## src/rtl/lc3b_types.sv

```systemverilog
// Shared LC-3b datapath types used by the memory-hierarchy blocks.
package lc3b_types;

    // Byte address and data word of the LC-3b core.
    typedef logic [15:0] lc3b_word;

    // One cache line as moved between the caches and physical memory.
    typedef logic [127:0] lc3b_block;

    // Arbiter FSM: idle, or serving exactly one cache's miss.
    typedef enum logic [1:0] {
        ARB_IDLE    = 2'd0,
        ARB_SERVE_I = 2'd1,
        ARB_SERVE_D = 2'd2
    } arb_state_t;

endpackage : lc3b_types

```

## src/rtl/cache_arbiter.sv

```systemverilog
// Shares the single physical-memory port between the I-cache and D-cache
// miss paths. One requester is granted at a time; its address, write data
// and operation are latched at the grant edge and drive pmem until
// pmem_resp, which is returned to that requester as a same-cycle pulse.
// When both caches wait, grants alternate so neither side can starve.
module cache_arbiter
    import lc3b_types::*;
#(
    parameter int ADDR_W = 16,
    parameter int LINE_W = 128
) (
    input  logic              clk,
    input  logic              rst,

    // I-cache miss path
    input  logic              i_read,
    input  logic [ADDR_W-1:0] i_address,
    output logic [LINE_W-1:0] i_rdata,
    output logic              i_resp,

    // D-cache miss path
    input  logic              d_read,
    input  logic              d_write,
    input  logic [ADDR_W-1:0] d_address,
    input  logic [LINE_W-1:0] d_wdata,
    output logic [LINE_W-1:0] d_rdata,
    output logic              d_resp,

    // Physical memory port
    output logic              pmem_read,
    output logic              pmem_write,
    output logic [ADDR_W-1:0] pmem_address,
    output logic [LINE_W-1:0] pmem_wdata,
    input  logic [LINE_W-1:0] pmem_rdata,
    input  logic              pmem_resp
);

    arb_state_t        r_state;
    arb_state_t        w_next_state;

    // Fairness bit: 1 when the most recent grant went to the D side.
    logic              r_last_d;
    // Latched D operation: 1 = writeback, 0 = line fill.
    logic              r_op_write;
    logic [ADDR_W-1:0] r_address;
    logic [LINE_W-1:0] r_wdata;

    logic              w_d_req;
    logic              w_grant_i;
    logic              w_grant_d;

    // A D request is either a fill or a writeback; both high counts as one.
    assign w_d_req = d_read | d_write;

    // Read data is steered to both caches; each only looks at it on its resp.
    assign i_rdata = pmem_rdata;
    assign d_rdata = pmem_rdata;

    // The memory sees only the latched copies, never the live request inputs.
    assign pmem_address = r_address;
    assign pmem_wdata   = r_wdata;

    // State register; reset aborts any transaction in flight.
    always_ff @(posedge clk) begin
        if (rst) begin
            r_state <= ARB_IDLE;
        end else begin
            r_state <= w_next_state;
        end
    end

    // Next-state, grant selection and strobe/response decode.
    always_comb begin
        w_next_state = r_state;
        w_grant_i    = 1'b0;
        w_grant_d    = 1'b0;
        pmem_read    = 1'b0;
        pmem_write   = 1'b0;
        i_resp       = 1'b0;
        d_resp       = 1'b0;

        case (r_state)
            ARB_IDLE: begin
                // pmem_resp is ignored here: nothing is outstanding.
                if (i_read && w_d_req) begin
                    // Contention: hand the port to whoever did not have it last.
                    if (r_last_d) begin
                        w_grant_i = 1'b1;
                    end else begin
                        w_grant_d = 1'b1;
                    end
                end else if (i_read) begin
                    w_grant_i = 1'b1;
                end else if (w_d_req) begin
                    w_grant_d = 1'b1;
                end

                if (w_grant_i) begin
                    w_next_state = ARB_SERVE_I;
                end else if (w_grant_d) begin
                    w_next_state = ARB_SERVE_D;
                end
            end

            ARB_SERVE_I: begin
                pmem_read = 1'b1;
                if (pmem_resp) begin
                    i_resp       = 1'b1;
                    w_next_state = ARB_IDLE;
                end
            end

            ARB_SERVE_D: begin
                pmem_read  = ~r_op_write;
                pmem_write = r_op_write;
                if (pmem_resp) begin
                    d_resp       = 1'b1;
                    w_next_state = ARB_IDLE;
                end
            end

            default: begin
                w_next_state = ARB_IDLE;
            end
        endcase
    end

    // Capture the winner's address, data and op, and record who won.
    always_ff @(posedge clk) begin
        if (rst) begin
            r_last_d   <= 1'b0;
            r_op_write <= 1'b0;
            r_address  <= '0;
            r_wdata    <= '0;
        end else if (w_grant_i) begin
            r_last_d   <= 1'b0;
            r_address  <= i_address;
        end else if (w_grant_d) begin
            r_last_d   <= 1'b1;
            r_address  <= d_address;
            r_wdata    <= d_wdata;
            // A simultaneous read+write request is resolved as a writeback.
            r_op_write <= d_write;
        end
    end

endmodule : cache_arbiter

```

## config.mk

```make
export PLATFORM = ihp-sg13g2
export DESIGN_NAME = cache_arbiter
export DESIGN_NICKNAME = d
export VERILOG_FILES = /design/src/rtl/lc3b_types.sv /design/src/rtl/cache_arbiter.sv
export SDC_FILE = /design/constraint.sdc
export NUM_CORES = 1
export LEC_CHECK = 0
export ABC_AREA = 1
export BUFFER_PORTS_ARGS = -buffer_cell sg13g2_buf_2
export CORE_MARGIN = 20
export CORE_UTILIZATION = 34
export DETAILED_ROUTE_END_ITERATION = 12
export PLACE_DENSITY = 0.74
export SYNTH_ARGS = -nofsm -noshare
export SYNTH_HDL_FRONTEND = slang
export SYNTH_SLANG_ARGS = --single-unit
```

## constraint.sdc

```tcl
create_clock -name clk -period 1.16 [get_ports clk]
set_clock_uncertainty 0.2 [all_clocks]
set_input_delay 0 -clock clk [delete_from_list [all_inputs] [get_ports clk]]
set_output_delay 0 -clock clk [all_outputs]
set_load 0.03 [all_outputs]
```

== Yosys cells after proc, flatten, opt, wreduce, memory -nomap -nowiden ==
Cells that the tools add are included.

* Register bits after elaboration: 148
* Input bits: 294
* Output and inout bits: 404
* Logic and storage cells: 41

* Eq/ne operators: 4
* Multiplexer cells: 22
* Bitwise operators: 3
* Reductions and logical operators: 7

{| class="wikitable"
|+ Operators with widths
! kind !! number
|-
| $mux W16 || 2
|-
| $mux W1 || 15
|-
| $mux W2 || 3
|-
| $pmux W2 S2 || 1
|-
| $reduce_and A2 Y1 || 2
|-
| $reduce_or A2 Y1 || 2
|-
| $ne A3 B1 Y1 const B || 1
|-
| $eq A2 B1 Y1 const B || 1
|-
| $eq A2 B2 Y1 const B || 1
|-
| $logic_not A2 Y1 || 1
|-
| $ne A2 B1 Y1 const B || 1
|-
| $not A1 Y1 || 2
|-
| $pmux W1 S2 || 1
|-
| $reduce_bool A2 Y1 || 1
|-
| $logic_and A1 B1 Y1 || 1
|-
| $or A1 B1 Y1 || 1
|}

== Longest topological paths before layout ==
Gate-level depths: netlist of the first run.

* Depth after elaboration: 8
* Mapped depth: 10

== Worst setup path after synthesis of the first run ==
OpenSTA, ideal clock, no wires.

* Path type: reg-to-reg
* From: reg r_state[1]
* To: reg r_wdata[0], in the netlist pmem_wdata[0]
* Library setup time: 0.122 ns
* Data arrival time: 0.838 ns
* Data required time: 0.838 ns
* Slack: 0.001 ns
* Stages on the path, launching flop included: 9
* Clock period less this slack: 1.159 ns
* Cell sequence: dfrbpq_1 nor2_2 buf_8 nand2_2 nor2_2 buf_8 buf_8 buf_8 a21oi_1

* Word-level cells in the longest chain between the ends: 4
* Elaborated cells between the ends (all ways): 5

{| class="wikitable"
|+ Ends and longest elaborated chain
! what !! RTL line !! text
|-
| from (decl) || cache_arbiter.sv:38 || <nowiki>arb_state_t r_state;</nowiki>
|-
| from (signal assigned) || cache_arbiter.sv:68 || <nowiki>r_state <= w_next_state;</nowiki>
|-
| $logic_not A2 Y1 (*) || cache_arbiter.sv:82 || <nowiki>case (r_state)</nowiki>
|-
| $mux W1 || cache_arbiter.sv:82 ||
|-
| $not A1 Y1 (no line) || -- ||
|-
| $reduce_and A2 Y1 (no line) (*) || -- ||
|-
| to (signal assigned) || cache_arbiter.sv:141 || <nowiki>r_wdata <= d_wdata;</nowiki>
|-
| to (decl) || cache_arbiter.sv:46 || <nowiki>logic [LINE_W-1:0] r_wdata;</nowiki>
|}

Every way passes the cells marked *; elsewhere a longest branch is shown, timed or not.
A chain may end at the register's enable or synchronous reset.

== Worst setup path in the final report of the first run ==
* From: reg r_state[0]
* To: reg r_wdata[34], in the netlist pmem_wdata[34]

Same word-level chain as after synthesis.

==> results of run 1 <==
==> through the flow <==
step / cell area [um^2] / instances / setup TNS (ns)
floorplan: 15400 / 1132 / 0
global placement: 16800 / 1250 / -3.96
detailed placement: 16800 / 1250 / -7.92
CTS: 23500 / 1581 / -3.92
global route: 26600 / 1748 / -11.94
finish: 26600 / 1748 / -5.24
==> area by class of cell <==
type / count / area [um^2]
flip-flops and latches: 148 / 7250
clock buffers: 49 / 1500
inverters: 153 / 842
clock inverters: 12 / 65.3
multi-input cells: 375 / 3600
repair buffers: 863 / 12300
fillers: 1652 / 14400
tie cells: 148 / 1070
==> cell families (layout without fill, tap and decap cells) <==
group                  Yosys count  count (layout)
AO/OA/AOI/OAI                  261             261
AND/OR/NAND/NOR                114             114
buffers and inverters          461            1077
other                            1             148
flip-flops                     148             148
==> worst max-delay path by stage <==
stage               startpoint              end  slack (ns)
floorplan           r_state[1]    pmem_wdata[0]      0.0008
global placement    r_state[1]   pmem_wdata[73]       -0.07
detailed placement  r_state[1]  pmem_wdata[105]       -0.10
CTS                 r_state[0]   pmem_wdata[18]       -0.07
global route        r_state[0]   pmem_wdata[34]       -0.18
finish              r_state[0]   pmem_wdata[34]       -0.15
==> where the power goes <==
group          total [uW]  switching, uW  internal, uW
logic                5650           2950          2700
clock network        6110           1990          4120
registers            8160            317          7850
total               19900           5250         14700
==> critical path, delay by kind of cell (launching register included) <==
family | cells | cell delay, ns
buffers and inverters | 4 | 0.35
AOI/OAI and AO/OA | 2 | 0.23
and+or+nand+nor | 3 | 0.22
DFF | 1 | 0.18
==> metal layers <==
layer	up-vias	routed length, um
Metal2	4998	34800
Metal5	-	193
Metal1	4339	-
Metal4	24	6440
Metal3	786	23300
==> layout by cell type, fill, tap and decap left out, types with 7 or more instances in the layout <==
cell type	n
a21oi_2	10
buf_8	72
dlygate4sd3_1	419
buf_2	329
dfrbpq_1	148
tiehi	148
buf_16	41
nand2_2	17
buf_1	44
nor3_2	16
nand3_1	18
nor2b_2	8
nor2b_1	10
buf_4	7
a21oi_1	121
o21ai_1	129
nor2_1	9
nand2_1	23
inv_1	160
nor2_2	12
==> repair_timing <==
action / 4_1_cts / 5_1_grt
pin swaps: 6 / 14
hold buffers: 264 / 155
setup endpoints to repair: 147 / 147
resized for setup: 71 / 64
setup buffers: 6 / 14
endpoints found under the hold margin: 404 / 274
==> flip-flops by register name (all words and copies together) (netlist names) <==
register,cells
pmem_address,16
r_op_write,1
r_state,2
r_last_d,1
pmem_wdata,128
==> impl_metrics.ini, run 1 <==
[synthesis]
synth_common_cells = 267 x buf_1, 151 x inv_1, 148 x dfrbpq_1, 131 x a21oi_1, 129 x o21ai_1
yosysMostFrequentCell = buf_1
ys_top_cells_by_area = dfrbpq_1 51%, buf_1 14%, a21oi_1 8.3%, o21ai_1 8.2%, inv_1 5.7%
synthCells = 985
ys.flop_type = dfrbpq_1
synth_xor_area_share_pct = 0
synth_comb_area_leader = buffers and inverters
yosys.area_share.simple_pct = 7.50
synthMuxAreaShare_pct = 0
syn_area_um2 = 14300
synth_cell_types = 19
syn_avg_cell_area_um2 = 14.6
synth-seq-cells = 148
synth-compound-area-share_pct = 16.5
yosysTopAreaCell = dfrbpq_1
yosys_warnings = 1
synth_top_area_share_pct = 50.5
ys_seq_area_share_pct = 50.5

[critical_path]
timing.rr.start = r_state[0]
cp_data_required_time_ns = 1.19
reg2regPathDepth = 9
cpPeakStageDelay_ns = 0.18
crit_type = flop to flop
endpoint_kind = flop
r2r-end = pmem_wdata[34]
start_kind = flop
r2r_setup_slack_ns = -0.15
path_cells = nor2_2 > nand2_2 > nor2_2 > buf_8 > buf_16 > buf_16 > buf_8 > o21ai_1 > a21oi_1
crit_slowest_cell = dfrbpq_1
crit_fanout = 8
cp.arrival_ns = 1.34

[clocking]
clk_pin_slew_ns = 0.03
cts_buffers = 49
clock_sinks = 148
cts_buffer_depth = 3
clock_latency_ns = 0.36
root_buffer = buf_8
cts_tree = done
h-tree-depth = 5

[global_route]
grt_util_metal4_pct = 2.40
grt-ovfl-total = 0
gr-max-usage-layer = Metal2
track_usage_pct = 11.4
antenna_found_initial = 0
metal2_usage_pct = 31.0
grt_max_degree = 17
grt_pass1_vias = 8912
grt_pass1_wl_um = 76000
grt_use_metal3_pct = 14.2

[timing]
drv_fanout = 1
setup_slack_ns = -0.154
maxSlewViolCount = 0
rsz0062_at_grt = yes
max_freq_mhz = 761
worstMarginPinSlew_ns = 0.331
worst_hold_slack_ns = 0.0335
hold_viol_final = 0
max-slew-margin-rel_pct = 86.8
period_minus_slack_ns = 1.31
setup_violations = 129
fin_crit_sh_pct = 113

[status]
outcome = finished with violations
violations = max-fanout violations, negative setup slack

[drt]
ant_nets = 0
drt_pass1_iterations = 5
drt_iter0_drc = 1147
wl_per_cell_um = 37.0
route.detailed.drc = 0
viasPerCell = 5.80
dr_total_vias = 10147
wl_um = 64700

[power]
p_leak_uw = 1.28
vdd_drop_max_mv = 15.6
powerDensity_nw_per_um2 = 748
total_power_uw = 19900

[floorplanning]
die_w_um = 245
dieHeight_um = 245
start_util_pct = 34.9
io_pins = 698
fp-row-count = 53
core_um2 = 41100
tapCellCount = 0
die_area_um2 = 60200

[layout]
finalNetCount = 2032
num_antenna_cells = 0
syn_to_final_growth_pct = 85.7
post-route-util_pct = 64.9
drive_gt1_share_pct = 29.6

[placed_design]
routabilityCongestion = 0.620
hpwl_um = 32100
post-place-ws_ns = -0.104
numPortBuffers = 313

[worst_hold_path]
min_from = d_wdata[110]
hold-path-cell-count = 4
hold_class = primary input to flop
whs_endpoint = pmem_wdata[110]

[job]
maxCapViolations = 0
(Power assumes the default switching activity.)
==> run 2, diff against run 1 <==
Settings changed: SKIP_CTS_REPAIR_TIMING set to 1.
==> impl_metrics.ini, run 2 (synthesis gave the netlist of run 1 again) <==
[status]
outcome = finished with violations
violations = negative hold slack, max-fanout violations, negative setup slack

[critical_path]
crit_type = flop to flop
r2r_setup_slack_ns = -0.15
timing.rr.start = r_state[0]
worst-path-buf-inv = 4
cp.arrival_ns = 1.32
reg2regPathDepth = 9
endpoint_kind = flop
cp_data_required_time_ns = 1.17
path_cells = nor2_2 > nand2_2 > nor2_2 > buf_8 > buf_16 > buf_16 > buf_8 > o21ai_1 > a21oi_1
startpoint = r_state[0]
start_kind = flop
crit_slowest_cell = dfrbpq_1
cpPeakStageDelay_ns = 0.18
critPathTopFamily = buffers and inverters
r2r-end = pmem_wdata[119]
endpoint = pmem_wdata[119]
cp.depth = 9
crit_fanout = 8

[timing]
period_minus_slack_ns = 1.31
hold_viol_final = 262
worstMarginPinSlew_ns = 0.284
worst_hold_slack_ns = -0.338
maxSlewViolCount = 0
max-slew-margin-rel_pct = 88.7
setup_violations = 140
setup_slack_ns = -0.153
max_freq_mhz = 762
fin_crit_sh_pct = 113
rsz0062_at_grt = yes
drv_fanout = 1

[drt]
wl_metal2_um = 28500
drt_pass1_iterations = 5
dr_total_vias = 8886
maxUsedRoutingLayer = Metal5
dr_wl_metal3_um = 19300
drt_iter0_drc = 820
wl_per_cell_um = 33.2
route.detailed.drc = 0
viasPerCell = 5.60
route.metal4.wl_um = 4720
ant_nets = 0
wl_um = 52600

[power]
p_leak_uw = 1.39
powerDensity_nw_per_um2 = 790
vdd_drop_max_mv = 24.1
total_power_uw = 18700

[layout]
seq_area_um2 = 7250
post-route-util_pct = 57.7
num_antenna_cells = 0
largest_reg_flops = 128
final_cell_mix = 330 x buf_2, 265 x dlygate4sd3_1, 162 x inv_1
fillerInstances = 1897
final_common_cell = buf_2
multi_input_area_um2 = 3500
finalNetCount = 1871
syn_to_final_growth_pct = 65.1
final_cell_area_um2 = 23700
drive_gt1_share_pct = 31.3

[global_route]
grt_max_degree = 17
track_usage_pct = 8.15
grt_pass1_vias = 7165
grt-ovfl-total = 0
antenna_found_initial = 0
grt_pass1_wl_um = 54900

[placed_design]
numPortBuffers = 313
hpwl_um = 32100
routabilityCongestion = 0.620
post_dp_cell_area_um2 = 16800

[floorplanning]
start_util_pct = 34.9
die_w_um = 245
fp-row-count = 53
core_um2 = 41100
io_pins = 698
dieHeight_um = 245
die_area_um2 = 60200
tapCellCount = 0

[job]
maxCapViolations = 0

[clocking]
root_buffer = buf_8
clock_sinks = 148
h-tree-depth = 5
cts_buffers = 49
clock_latency_ns = 0.36
cts_buffer_depth = 3
cts_tree = done
clk_pin_slew_ns = 0.03

[worst_hold_path]
hold_class = primary input to flop
## run 2: cell types whose count changed in the layout (fill, tap and decap cells not counted), sizes merged
| cell | previous run | this run |
|---|---|---|
| buf | 493 | 486 |
| dlygate4sd3 | 419 | 265 |
## run 2: tightest hold or removal path: stages
cell and delay, ns:
buf_2 0.07, nand2_1 0.06, a21oi_2 0.06
## run 2: metrics by stage
step	worst slack, ns	std cells	setup TNS [ns]
global route	-0.227	1587	-16.71
detailed placement	-0.104	1250	-7.92
finish	-0.153	1587	-8.44
CTS	-0.143	1311	-9.76
floorplan	0.000763	1132	0
global placement	-0.0692	1250	-3.96
## run 2: worst min-delay path by stage
stage / from / endpoint / slack, ns / cells past startpoint
2_1_floorplan: rst / r_op_write / -0.15 / 1
3_3_place_gp: pmem_rdata[28] / d_rdata[28] / -0.20 / 0
3_5_place_dp: pmem_rdata[28] / d_rdata[28] / -0.20 / 0
4_1_cts: d_wdata[29] / pmem_wdata[29] / -0.43 / 3
5_1_grt: d_write / r_op_write / -0.35 / 3
6_report: d_write / r_op_write / -0.34 / 3
## run 2: cell type report
class	instances	area share, %
Inverter	153	3.57
Sequential cell	148	30.6
Clock inverter	12	0.276
Tie cell	148	4.54
Multi-Input combinational cell	375	14.8
Clock buffer	49	6.35
Timing Repair Buffer	702	39.9
## run 2: metal layers
layer / vias up / track usage [%]
Metal1: 4024 / -
Metal2: 4274 / 19.8
Metal3: 584 / 12.6
Metal4: 4 / 0.964
Metal5: - / 0.0568
## run 2: report_power, final
| group | internal [uW] | switching (uW) | total (uW) |
|---|---|---|---|
| clock | 4120 | 1930 | 6050 |
| sequential | 7850 | 304 | 8150 |
| combinational | 2230 | 2280 | 4510 |
